[config.mk]
export PLATFORM = asap7
export DESIGN_NAME = uart_tx_serializer
export DESIGN_NICKNAME = d
export VERILOG_FILES = /design/src/rtl/uart_tx_serializer.sv
export SDC_FILE = /design/constraint.sdc
export NUM_CORES = 1
export LEC_CHECK = 0
export BUFFER_PORTS_ARGS = -buffer_cell BUFx2_ASAP7_75t_R
export CORE_ASPECT_RATIO = 1.2
export CORE_UTILIZATION = 58
export CORNER = BC
export CTS_CLUSTER_DIAMETER = 8
export DETAILED_ROUTE_END_ITERATION = 6
export MAX_ROUTING_LAYER = M5
export PLACE_DENSITY = 0.87
export REMOVE_ABC_BUFFERS = 1
export SLEW_MARGIN = 0
export SYNTH_ARGS = -nofsm -noshare
export SYNTH_HDL_FRONTEND = slang
export SYNTH_SLANG_ARGS = --single-unit
[constraint.sdc]
# times in ps, capacitances in fF
create_clock -name sample_Clk -period 179 [get_ports sample_Clk]
set_input_delay 17.9 -clock sample_Clk [delete_from_list [all_inputs] [get_ports sample_Clk]]
set_output_delay 17.9 -clock sample_Clk [all_outputs]
set_load 5 [all_outputs]
[src/rtl/uart_tx_serializer.sv]
// rtl/uart_tx_serializer.sv - UART transmit serializer with optional parity and 1/2 stop bits
//
// Captures tx_Data on the single-cycle tx_Start pulse and shifts it out LSB
// first as start bit, 8 data bits, optional parity bit and STOP_BITS stop bits.
// Every bit lasts CLKS_PER_BIT cycles of sample_Clk.
//
// Ports:
//   sample_Clk  in   1  clock, rising edge
//   reset       in   1  asynchronous, active-high reset
//   tx_Start    in   1  one-cycle send request (ignored while busy)
//   tx_Data     in   8  byte to send, sampled with tx_Start
//   tx_Serial   out  1  registered serial line, idles high
//   tx_Busy     out  1  high while a frame is on the line
//   tx_Done     out  1  one-cycle pulse when the last stop bit ends

module uart_tx_serializer #(
  parameter int CLKS_PER_BIT = 16,
  parameter int PARITY_EN    = 0,
  parameter int PARITY_ODD   = 0,
  parameter int STOP_BITS    = 1
) (
  input  logic       sample_Clk,
  input  logic       reset,
  input  logic       tx_Start,
  input  logic [7:0] tx_Data,
  output logic       tx_Serial,
  output logic       tx_Busy,
  output logic       tx_Done
);

  localparam int BAUD_W = $clog2(CLKS_PER_BIT);
  localparam logic [BAUD_W-1:0] BAUD_LAST = BAUD_W'(CLKS_PER_BIT - 1);
  localparam logic STOP_LAST = 1'(STOP_BITS - 1);
  localparam logic PAR_ODD   = 1'(PARITY_ODD);

  localparam logic [2:0] ST_IDLE   = 3'd0;
  localparam logic [2:0] ST_START  = 3'd1;
  localparam logic [2:0] ST_DATA   = 3'd2;
  localparam logic [2:0] ST_PARITY = 3'd3;
  localparam logic [2:0] ST_STOP   = 3'd4;

  generate
    if (CLKS_PER_BIT < 2 || STOP_BITS < 1 || STOP_BITS > 2) begin : g_bad_params
      $error("uart_tx_serializer: CLKS_PER_BIT must be >= 2 and STOP_BITS must be 1 or 2");
    end
  endgenerate

  logic [2:0]        state_q, state_d;
  logic [BAUD_W-1:0] baud_q,  baud_d;
  logic [2:0]        bit_q,   bit_d;
  logic              stop_q,  stop_d;
  logic [7:0]        data_q,  data_d;
  logic              serial_q, serial_d;
  logic              busy_q,  busy_d;
  logic              done_q,  done_d;

  logic baud_last;
  assign baud_last = (baud_q == BAUD_LAST);

  // tx_Serial is registered, so serial_d is the level of the bit that the
  // next state will drive; each transition loads the first cycle of the new bit.
  always_comb begin
    state_d  = state_q;
    baud_d   = baud_q;
    bit_d    = bit_q;
    stop_d   = stop_q;
    data_d   = data_q;
    serial_d = serial_q;
    busy_d   = busy_q;
    done_d   = 1'b0;

    case (state_q)
      ST_IDLE: begin
        serial_d = 1'b1;
        busy_d   = 1'b0;
        if (tx_Start) begin
          data_d   = tx_Data;
          baud_d   = '0;
          bit_d    = '0;
          stop_d   = 1'b0;
          state_d  = ST_START;
          serial_d = 1'b0;
          busy_d   = 1'b1;
        end
      end

      ST_START: begin
        if (baud_last) begin
          baud_d   = '0;
          bit_d    = '0;
          state_d  = ST_DATA;
          serial_d = data_q[0];
        end else begin
          baud_d = baud_q + 1'b1;
        end
      end

      ST_DATA: begin
        if (baud_last) begin
          baud_d = '0;
          if (bit_q == 3'd7) begin
            if (PARITY_EN != 0) begin
              state_d  = ST_PARITY;
              serial_d = (^data_q) ^ PAR_ODD;
            end else begin
              state_d  = ST_STOP;
              serial_d = 1'b1;
            end
          end else begin
            bit_d    = bit_q + 3'd1;
            serial_d = data_q[bit_q + 3'd1];
          end
        end else begin
          baud_d = baud_q + 1'b1;
        end
      end

      ST_PARITY: begin
        if (baud_last) begin
          baud_d   = '0;
          state_d  = ST_STOP;
          serial_d = 1'b1;
        end else begin
          baud_d = baud_q + 1'b1;
        end
      end

      ST_STOP: begin
        serial_d = 1'b1;
        if (baud_last) begin
          baud_d = '0;
          if (stop_q == STOP_LAST) begin
            // Back in IDLE during the tx_Done cycle, so a tx_Start arriving
            // with the pulse is accepted and frames run back to back.
            state_d = ST_IDLE;
            busy_d  = 1'b0;
            done_d  = 1'b1;
          end else begin
            stop_d = 1'b1;
          end
        end else begin
          baud_d = baud_q + 1'b1;
        end
      end

      default: begin
        state_d  = ST_IDLE;
        serial_d = 1'b1;
        busy_d   = 1'b0;
      end
    endcase
  end

  always_ff @(posedge sample_Clk or posedge reset) begin
    if (reset) begin
      state_q  <= ST_IDLE;
      baud_q   <= '0;
      bit_q    <= '0;
      stop_q   <= 1'b0;
      data_q   <= '0;
      serial_q <= 1'b1;
      busy_q   <= 1'b0;
      done_q   <= 1'b0;
    end else begin
      state_q  <= state_d;
      baud_q   <= baud_d;
      bit_q    <= bit_d;
      stop_q   <= stop_d;
      data_q   <= data_d;
      serial_q <= serial_d;
      busy_q   <= busy_d;
      done_q   <= done_d;
    end
  end

  assign tx_Serial = serial_q;
  assign tx_Busy   = busy_q;
  assign tx_Done   = done_q;

endmodule

After elaboration in Yosys (flattened, before gate mapping)
Index checks and enable logic that the tools add are counted.
{ "word_totals": {"regBits": 22, "inputBits": 11, "out_inout_bits": 3, "wordCells": 74} }
{ "classes": {"n_addsub": 2, "order_cmp": 1, "eq_ne": 14, "muxes": 35, "bitwise": 1, "reduce_logical": 13} }
{ "op_table": {"columns": ["cell", "n"], "rows": [
  ["two-way mux 3 bit", 11],
  ["inequality test 2 bit (second input constant)", 8],
  ["two-way mux 1 bit", 15],
  ["one-hot mux 3 bit (5 select lines)", 1],
  ["one-hot mux 3 bit (3 select lines)", 1],
  ["AND reduction 3 bit", 3],
  ["two-way mux 4 bit", 2],
  ["one-hot mux 4 bit (2 select lines)", 1],
  ["AND reduction 7 bit", 1],
  ["== test 3 x 2 -> 1 bit (second input constant)", 2],
  ["== test 3 bit (second input constant)", 2],
  ["AND reduction 5 bit", 1],
  ["adder 4 x 1 -> 4 bit (second input constant)", 1],
  ["== test 4 bit (second input constant)", 1],
  ["< comparator 3 x 4 -> 1 bit (second input constant)", 1],
  ["one-hot mux 1 bit (4 select lines)", 1],
  ["AND reduction 2 bit", 2],
  ["nonzero test 2 bit", 2],
  ["OR reduction 4 bit", 1],
  ["adder 3 x 1 -> 3 bit (second input constant)", 1],
  ["binary-select mux 1 bit (select 3 bit)", 1],
  ["== test 3 x 1 -> 1 bit (second input constant)", 1],
  ["logical NOT 3 bit", 1],
  ["one-hot mux 1 bit (3 select lines)", 1],
  ["4 further kinds", 4]
]} }

Depth between registers and ports, before layout
Gate-level depths: netlist (run 1).
{ "logic_depth": {"word_depth": 6, "mapped_depth": 6, "ltp_nobuf": 4} }

Worst setup path after synthesis (run 1)
Ideal clock, no wire load.
{ "synth_timing": {"path_type": "reg-to-reg", "start": "reg baud_q[0]", "end": "reg serial_q (netlist: tx_Serial)", "setup_time_ps": 14.7, "t_arrival_ps": 147.8, "path_slack_ps": 16.5, "path_stages_with_launch": 6, "n_path_buf": 1, "synth_period_minus_slack_ps": 162.5, "path_cell_list": "DFFASRHQNx1 -> BUFx6f -> OR4x2 -> AOI211x1 -> OA31x2 -> AO211x2"} }
{ "synth_via": {"elab_chain_len": 3, "word_cells_on_any_way": 5, "cone_classes": "4 x eq/ne; 1 x reduce/logical"} }
{ "synth_rtl": {"columns": ["item", "line_no", "rtl"], "rows": [
  ["start, declared", "49", "logic [BAUD_W-1:0] baud_q, baud_d;"],
  ["start signal, assigned", "166", "baud_q <= baud_d;"],
  ["== test 4 bit *", "58", "assign baud_last = (baud_q == BAUD_LAST);"],
  ["inequality test 2 bit (no source line)", null, null],
  ["AND reduction 3 bit (no source line) *", null, null],
  ["end signal, assigned", "170", "serial_q <= serial_d;"],
  ["end, declared", "53", "logic serial_q, serial_d;"]
]} }
Mark *: on every way between the ends. The rest lies on a longest branch, timed or not.
A chain may end at the register's enable or synchronous reset.

Worst setup path in the final report (run 1)
{ "layout_timing": {"start": "reg baud_q[1]", "end": "reg serial_q (netlist: tx_Serial)"} }
Same word-level chain as after synthesis.

==> results.yml, run 1 <==
place:
  dpl.cell_count: 213
  dp_hpwl_um: 251.6
  dpl_worst_slack_ps: 9.914
  place.gp.congestion: 0.5317
  port_buffers: 13
floorplanning:
  initial_core_util_pct: 61.87
  io_pins: 14
  placementRows: 22
  dieArea_um2: 59.40
  coreArea_um2: 30.47
  die_w_um: 7.204
  fp.dieH_um: 8.245
critical_path:
  startpoint: "baud_q[1]"
  critPathMaxFanout: 7
  path_class: "flop to flop"
  cp.arrival_ps: 195
  endpoint: "tx_Serial"
  reg2reg_from: "baud_q[1]"
  r2r_slack_ps: 7
  required_ps: 202
  timing.rr.end: "tx_Serial"
  cp_top_family: "flip-flops"
  reg2regPathDepth: 4
  path_buf_inv: 0
  cp_num_cells: 4
  critPathLaunchType: "flop"
  cp_slowest_cell: "DFFASRHQNx1"
  crit_path_end_kind: "flop"
  cp_cell_sequence: "OR4x2, AOI211x1, OA31x2, AO211x2"
  cp_slowest_stage_delay_ps: 58
global_routing:
  grt_overflow: 0
  grt_max_degree: 15
  grt_pass1_wl_um: 556
  grt_pass1_vias: 1287
  grt_use_total_pct: 9.485
drt:
  finalWirelength_um: 325
  drt-pass1-iter-count: 3
  wl_m3_um: 179
  ant_nets: 0
  wl_m2_um: 112
  drc: 0
  drt_iter0_drc: 62
  wl_m4_um: 22
  num_vias: 1354
  drt-wirelength-per-cell_um: 1.425
  vias_per_cell: 5.939
sta:
  rsz0062_at_grt: "false"
  holdWs_ps: 4.061
  setup_viol: 0
  fin_crit_ps: 172.1
  slew_headroom_pct: 78.35
  worst_pin_slew_ps: 69.28
  fin_ws_ps: 6.853
  final.setup.tns_ps: 0
  timing.fmax_mhz: 5809
  final-hold-violation-count: 0
  slew_viol_final: 0
  period_share_pct: 96.17
  finClkSkew_ps: 2.702
layout:
  n_antenna_cell: 0
  seq_area_um2: 7.961
  drive_gt1_share_pct: 39.13
  multi_input_area_um2: 9.375
  final_cells: 228
  fillers: 143
  areaGrowthSynthToFinish_pct: 24.13
  nets: 196
synthesis:
  syn_inst: 134
  synth_area_um2: 18.85
  yosysWarnings: 1
  ys_seq_area_share_pct: 42.23
  synth_top_area_share_pct: 42.23
  synthTopCellsByArea: "DFFASRHQNx1, OA21x2, NAND2x1"
  synth_cell_type_count: 33
  syn-mean-instance-area_um2: 0.1407
  synth_top_cell_by_area: "DFFASRHQNx1"
  ys.flop_type: "DFFASRHQNx1"
  synthArstFlopShare_pct: 100.0
  synth-seq-cells: 21
clocking:
  cts.clk_slew.worst_paths_ps: 27
  cts_tree: "done"
  clockBufferDepth: 2
  cts_made_buffers: 3
  cts_root_buf: "BUFx2"
  cts_resized: 0
  worstSkewPairLatency_ps: 35
  h-tree-depth: 1
  clock-sinks: 21
pwr:
  switching_power_mw: 0.3378
  finalPower_mw: 0.9127
  ir_worst_vdd_v: 0.01752
  p_leak_nw: 11.42
  power.internal_mw: 0.5749
  p_comb_share_pct: 50.6
  netSwitchingFraction_pct: 37.01
  pwr-share-seq_pct: 36.6
  power_density_mw_per_mm2: 39000
  clkPwrFrac_pct: 12.7
worst_hold_path:
  hp-class: "input pin to async pin"
run:
  cap_viol_max_count: 0
run_status:
  outcome: "complete, no violations"
==> stage by stage <==
| step | util, % | cell area (um^2) |
|---|---|---|
| 6_report | 76.79 | 23.40 |
| 5_1_grt | 76.79 | 23.40 |
| 4_1_cts | 76.32 | 23.26 |
| 3_5_place_dp | 72.44 | 22.07 |
| 3_3_place_gp | 72.44 | 22.07 |
| 2_1_floorplan | - | 19.06 |
==> power by group through the flow <==
stage / Combinational (mW) / Sequential (mW) / Clock, mW
after floorplan: 0.356 / 0.351 / 0
after global placement: 0.429 / 0.345 / 0
after detailed placement: 0.436 / 0.348 / 0
after CTS: 0.442 / 0.342 / 0.118
after global routing: 0.482 / 0.339 / 0.123
final: 0.462 / 0.334 / 0.116
==> flip-flops by register name, summed over array words and instances, names as in the netlist <==
register,count
state_q,3
bit_q,3
tx_Serial,1
data_q,8
tx_Done,1
tx_Busy,1
baud_q,4
==> worst register-to-register path, delay by kind of cell, from the launching register on <==
kind	cells	stage delay (ps)
and+or+nand+nor	1	46
DFF	1	58
AOI/OAI and AO/OA	3	56
==> placed cells by master, fill, tap and decap left out, drive strengths merged <==
| cell type | count |
|---|---|
| AOI21 | 2 |
| OA31 | 1 |
| OA211 | 6 |
| OAI21 | 2 |
| AOI211 | 4 |
| BUF | 37 |
| OA21 | 15 |
| DFFASRHQN | 21 |
| AND4 | 3 |
| OR4 | 4 |
| NOR2 | 5 |
| OR3 | 4 |
| XNOR2 | 1 |
| INV | 18 |
| NAND2 | 17 |
| AO32 | 1 |
| OR2 | 1 |
| NOR3 | 1 |
| AO211 | 1 |
| AND3 | 4 |
| AO221 | 3 |
| AND2 | 4 |
| TIEHI | 21 |
| AO21 | 8 |
==> cell usage after synthesis (all sizes together) (4+ instances only) <==
cell type   n
BUF         7
INV        18
AOI211      4
OR4         4
NOR2        5
NAND2      17
OR3         4
AO21        8
AND3        4
AND2        4
DFFASRHQN  21
OA211       6
OA21       15
==> kinds of logic (layout without fill, tap and decap cells) <==
| logic type | after synthesis | count (layout) | share of synthesized area (%) |
|---|---|---|---|
| xor gates and xnor gates | 1 | 1 | 0.8507 |
| DFF | 21 | 21 | 42.23 |
| AOI/OAI and AO/OA | 43 | 43 | 27.22 |
| and+or+nand+nor | 43 | 43 | 21.66 |
| other | 1 | 21 | 0.2320 |
| buffers and inverters | 25 | 55 | 7.811 |
==> final cells by class <==
cell class | instances | area share [%]
Clock buffer | 4 | 1.931
Inverter | 18 | 3.427
Multi-Input combinational cell | 87 | 40.06
Sequential cell | 21 | 34.02
Tap cell | 44 | 5.483
Tie cell | 21 | 3.925
Timing Repair Buffer | 33 | 11.15
==> timing repair <==
item / 4_1_cts / 5_1_grt
endpoints found under the hold margin: 18 / 0
hold buffers: 10 / 0
setup endpoints to repair: 0 / 1
setup buffers: 0 / 1
==> per-layer routing <==
metal	vias to the layer above	GRT usage (%)	share of wire (%)
M4	12	1.650	6.8
M2	732	15.18	34
M6	0	-	0
M5	0	2.979	3.4
M3	70	15.55	55
M7	-	-	0
M1	540	-	-
==> how the worst min path moves through the flow <==
stage / endpoint / depth (start not counted)
6_report: baud_q[3] / 3
5_1_grt: baud_q[3] / 3
4_1_cts: baud_q[3] / 3
3_5_place_dp: baud_q[3] / 2
3_3_place_gp: baud_q[3] / 2
2_1_floorplan: state_q[0] / 1
No activity file was read; power rests on OpenSTA's default activity.
==> run 2, diff against run 1 <==
- CORE_MARGIN: default -> 1.2
==> run 2 against run 1 <==
  * Via count is 1.3% higher
  * Die area is 11% higher
  * Power is 5.2% lower
  * Sequential share of layout area is 0.60 points higher
  * Critical path depth stayed put
  * Wire length is 4.6% higher
  * Maximum frequency is 0.59% higher
  * First-iteration DRC count is 76% lower
  * Design area is 1.7% lower
  * Sequential power is 3% higher
  * Largest power group unchanged
==> results.yml, run 2 (synthesized netlist as in run 1, its figures left out) <==
critical_path:
  timing.rr.end: "bit_q[1]"
  r2r_slack_ps: 8
  crit_path_end_kind: "flop"
  cp_cell_sequence: "AND2x4, NAND2x1, AO221x1, AO221x2"
  critPathLaunchType: "flop"
  path_class: "flop to flop"
  reg2reg_from: "state_q[1]"
  cp_slowest_cell: "DFFASRHQNx1"
  required_ps: 201
  critPathMaxFanout: 8
  reg2regPathDepth: 4
  cp.arrival_ps: 193
  cp_slowest_stage_delay_ps: 66
place:
  dp_hpwl_um: 265.8
  place.gp.congestion: 0.5422
  postPlaceCellArea_um2: 22.05
  port_buffers: 13
clocking:
  ctsHoldBuffers: 9
  worstSkewPairLatency_ps: 34
  cts_resized: 0
  cts_tree: "done"
  cts_root_buf: "BUFx2"
  cts_made_buffers: 3
  h-tree-depth: 1
  clockBufferDepth: 2
  cts.clk_slew.worst_paths_ps: 26
  cts_setup_buffers: 0
  clock-sinks: 21
sta:
  period_share_pct: 95.61
  final.setup.tns_ps: 0
  finClkSkew_ps: 2.580
  slew_headroom_pct: 79.16
  rsz0062_at_grt: "false"
  slew_viol_final: 0
  final-hold-violation-count: 0
  holdWs_ps: 1.180
  timing.fmax_mhz: 5843
  fin_crit_ps: 171.1
  setup_viol: 0
  worst_pin_slew_ps: 66.69
global_routing:
  grt_overflow: 0
  grt_pass1_vias: 1399
  grt_pass1_wl_um: 584
  grt_max_degree: 16
  grt_use_total_pct: 8.620
pwr:
  p_leak_nw: 11.08
  power_density_mw_per_mm2: 37620
  ir_worst_vdd_v: 0.01842
floorplanning:
  die_w_um: 7.604
  coreArea_um2: 30.47
  fp.dieH_um: 8.645
  dieArea_um2: 65.74
  io_pins: 14
  placementRows: 22
  initial_core_util_pct: 61.87
layout:
  fillers: 149
  areaGrowthSynthToFinish_pct: 21.96
  seq_area_um2: 7.961
  drive_gt1_share_pct: 38.12
  multi_input_area_um2: 9.375
  nets: 193
  reg_top3: "data_q: 8 flops, baud_q: 4 flops"
  mostFrequentLayoutCells: "BUFx2, DFFASRHQNx1, TIEHIx1, INVx1, NAND2x1"
  layout_commonest_cell: "BUFx2"
  max_flop_register: "data_q"
  final_cell_area_um2: 22.99
  n_antenna_cell: 0
  largest_reg_flops: 8
worst_hold_path:
  hp-start: "tx_Start"
  worstHoldPathCells: 2
  hp-class: "input pin to flop"
  hold_end: "state_q[0]"
run:
  cap_viol_max_count: 0
drt:
  drt-pass1-iter-count: 2
  drt_iter0_drc: 15
  vias_per_cell: 6.098
  finalWirelength_um: 340
  ant_nets: 0
  num_vias: 1372
  drc: 0
  drt-wirelength-per-cell_um: 1.511
run_status:
  outcome: "complete, no violations"
-- run 2: cell types whose count changed in the layout (fill, tap and decap cells not counted), sizes merged --
| cell | change |
|---|---|
| BUF | -3 |
-- run 2: report_power, final --
part           total (mW)  switching, mW  internal [mW]
clock network      0.0838         0.0538         0.0300
registers           0.345         0.0798          0.265
logic               0.437          0.200          0.237
total               0.865          0.333          0.532
-- run 2: worst max path at each step --
stage | endpoint | start | depth (start not counted) | slack, ps
6_report | bit_q[1] | state_q[1] | 4 | 8
5_1_grt | bit_q[1] | state_q[1] | 4 | 4
4_1_cts | bit_q[1] | state_q[1] | 4 | 8
3_5_place_dp | bit_q[1] | state_q[1] | 4 | 13
3_3_place_gp | tx_Serial | baud_q[0] | 4 | 16
2_1_floorplan | bit_q[1] | bit_q[1] | 4 | 11
-- run 2: cell type report --
type	count	share of cell area [%]
inverters	18	3.488
flip-flops and latches	21	34.62
multi-input cells	87	40.77
well taps	44	5.580
repair buffers	30	10.27
clock buffers	4	1.268
tie cells	21	3.995
-- run 2: worst max-delay path, delay by kind of cell (launching register included) --
family	cells	cell delay [ps]
compound gates	2	52
simple gates	2	39
flops	1	66
-- run 2: layer usage --
| metal | track usage [%] | up-vias | wire, um |
|---|---|---|---|
| M1 | - | 534 | - |
| M2 | 12.95 | 761 | 111 |
| M3 | 14.84 | 64 | 190 |
| M4 | 2.069 | 13 | 27 |
| M5 | 2.066 | 0 | 10 |
| M6 | - | 0 | 0 |
| M7 | - | - | 0 |
-- run 2: per-stage QoR --
stage / worst slack, ps / power [mW] / cells / utilization, %
CTS: 8.390 / 0.8644 / 225 / 75.45
global route: 3.960 / 0.8961 / 225 / 75.45
floorplan: 11.06 / 0.7073 / 147 / -
finish: 7.856 / 0.8651 / 225 / 75.45
global placement: 15.87 / 0.7698 / 212 / 72.34
detailed placement: 13.13 / 0.7799 / 212 / 72.34
==> run 3, diff against run 2 <==
- GPL_TIMING_DRIVEN: default -> 0
==> run 3 against run 2 <==
  * Final cell count up 1.3%
  * Flip-flop and latch count stayed put
  * Clock-buffer cell count is the same
  * Design area up 1.9%
  * Clock skew grew 0.27 ps
  * Register-to-register slack worse by 3 ps
  * Highest routed layer unchanged
  * Power up 2.5%
  * Largest cell class unchanged
  * Combinational power grew 9.8%
  * Global-route usage fell by 0.33 points
  * Critical path depth stayed put
==> results.yml, run 3 (synthesized netlist as in run 1, its figures left out) <==
run_status:
  outcome: "complete, no violations"
floorplanning:
  initial_core_util_pct: 61.87
  die_w_um: 7.604
  coreArea_um2: 30.47
  placementRows: 22
  io_pins: 14
  fp.dieH_um: 8.645
  dieArea_um2: 65.74
clocking:
  cts.clk_slew.worst_paths_ps: 26
  cts_made_buffers: 3
  cts_root_buf: "BUFx2"
  clock-sinks: 21
  h-tree-depth: 1
  clockBufferDepth: 2
  cts_resized: 0
  cts_tree: "done"
  worstSkewPairLatency_ps: 34
sta:
  final-hold-violation-count: 0
  setup_viol: 0
  final.setup.tns_ps: 0
  worst_pin_slew_ps: 131.2
  rsz0062_at_grt: "false"
  slew_viol_final: 0
  slew_headroom_pct: 58.99
  fin_crit_ps: 174.1
  timing.fmax_mhz: 5744
  period_share_pct: 97.27
  finClkSkew_ps: 2.855
layout:
  reg_top3: "data_q: 8 flops, baud_q: 4 flops"
  areaGrowthSynthToFinish_pct: 24.28
  drive_gt1_share_pct: 39.13
  n_antenna_cell: 0
  largest_reg_flops: 8
  multi_input_area_um2: 9.375
  nets: 196
  seq_area_um2: 7.961
  max_flop_register: "data_q"
  fillers: 143
  finish.utilization_pct: 76.89
  layout_commonest_cell: "BUFx2"
  mostFrequentLayoutCells: "BUFx2, DFFASRHQNx1, TIEHIx1, INVx1, NAND2x1"
place:
  place.gp.congestion: 0.5049
  port_buffers: 13
  dp_hpwl_um: 226.5
global_routing:
  grt-busiest-layer: "M3"
  grt_overflow: 0
  grt_pass1_vias: 1312
  grt_use_total_pct: 8.290
  m3_usage_pct: 13.72
  grt_util_m2_pct: 13.14
  m4_usage_pct: 2.006
  grt_pass1_wl_um: 559
  grt_max_degree: 22
drt:
  ant_nets: 0
  finalWirelength_um: 332
  wl_m4_um: 26
  drt-pass1-iter-count: 3
  wl_m3_um: 178
  drc: 0
  num_vias: 1354
  drt_iter0_drc: 46
  wl_m2_um: 115
  vias_per_cell: 5.939
  drt-wirelength-per-cell_um: 1.456
critical_path:
  path_class: "flop to flop"
  cp.arrival_ps: 196
  critPathMaxFanout: 8
  r2r_slack_ps: 5
  required_ps: 201
  reg2regPathDepth: 4
  timing.rr.end: "bit_q[2]"
  crit_path_end_kind: "flop"
  endpoint: "bit_q[2]"
  reg2reg_from: "baud_q[1]"
  critPathLaunchType: "flop"
  startpoint: "baud_q[1]"
worst_hold_path:
  hp-start: "tx_Data[4]"
  hp-class: "input pin to flop"
run:
  cap_viol_max_count: 0
pwr:
  power_density_mw_per_mm2: 37850
  ir_worst_vdd_v: 0.02111
  p_leak_nw: 11.76
run 3: metrics by stage:
stage | hold slack (ps) | setup slack, ps | instance area, um^2 | total power [mW] | instances
2_1_floorplan | 19.88 | 11.06 | 19.06 | 0.7073 | 147
4_1_cts | 0.6326 | 1.115 | 22.95 | 0.8580 | 223
3_3_place_gp | 34.30 | 0.9546 | 21.29 | 0.7487 | 204
6_report | 6.987 | 4.892 | 23.43 | 0.8869 | 228
5_1_grt | 5.811 | 0.2031 | 23.43 | 0.9208 | 228
3_5_place_dp | 34.50 | -0.1066 | 21.29 | 0.7573 | 204
run 3: per-layer routing:
metal,share of wire [%],vias up
M7,0,-
M6,0,0
M5,3.3,0
M4,7.8,10
M3,54,66
M2,35,738
M1,-,540
run 3: final cells by class:
type,count,area share [%]
clock buffer,4,1.245
inverter,18,3.423
multi-input combinational,87,40.01
sequential,21,33.98
tap,44,5.476
tie,21,3.920
timing repair buffer,33,11.95
run 3: power breakdown:
group / total (mW) / leakage (nW) / internal, mW / switching (mW)
Combinational: 0.480 / 9.16 / 0.258 / 0.222
Clock: 0.0817 / 0.174 / 0.0300 / 0.0517
Sequential: 0.326 / 2.43 / 0.265 / 0.0608
run 3: repair_timing:
action / 4_1_cts / 5_1_grt
hold buffers: 8 / 1
endpoints found under the hold margin: 8 / 1
setup endpoints to repair: 3 / 9
setup buffers: 7 / 4
run 3: worst min path at each step:
stage	to	slack (ps)	depth (start not counted)
6_report	data_q[4]	7	3
5_1_grt	data_q[2]	6	3
4_1_cts	state_q[0]	0.6	2
3_5_place_dp	data_q[2]	35	2
3_3_place_gp	data_q[7]	34	2
2_1_floorplan	state_q[0]	20	1
run 3: worst max-delay path, stage by stage, from the launching register on:
cell and delay (ps):
DFFASRHQNx1 57, OR3x1 31, NOR2x1 28, AND4x1 26, AO221x2 16
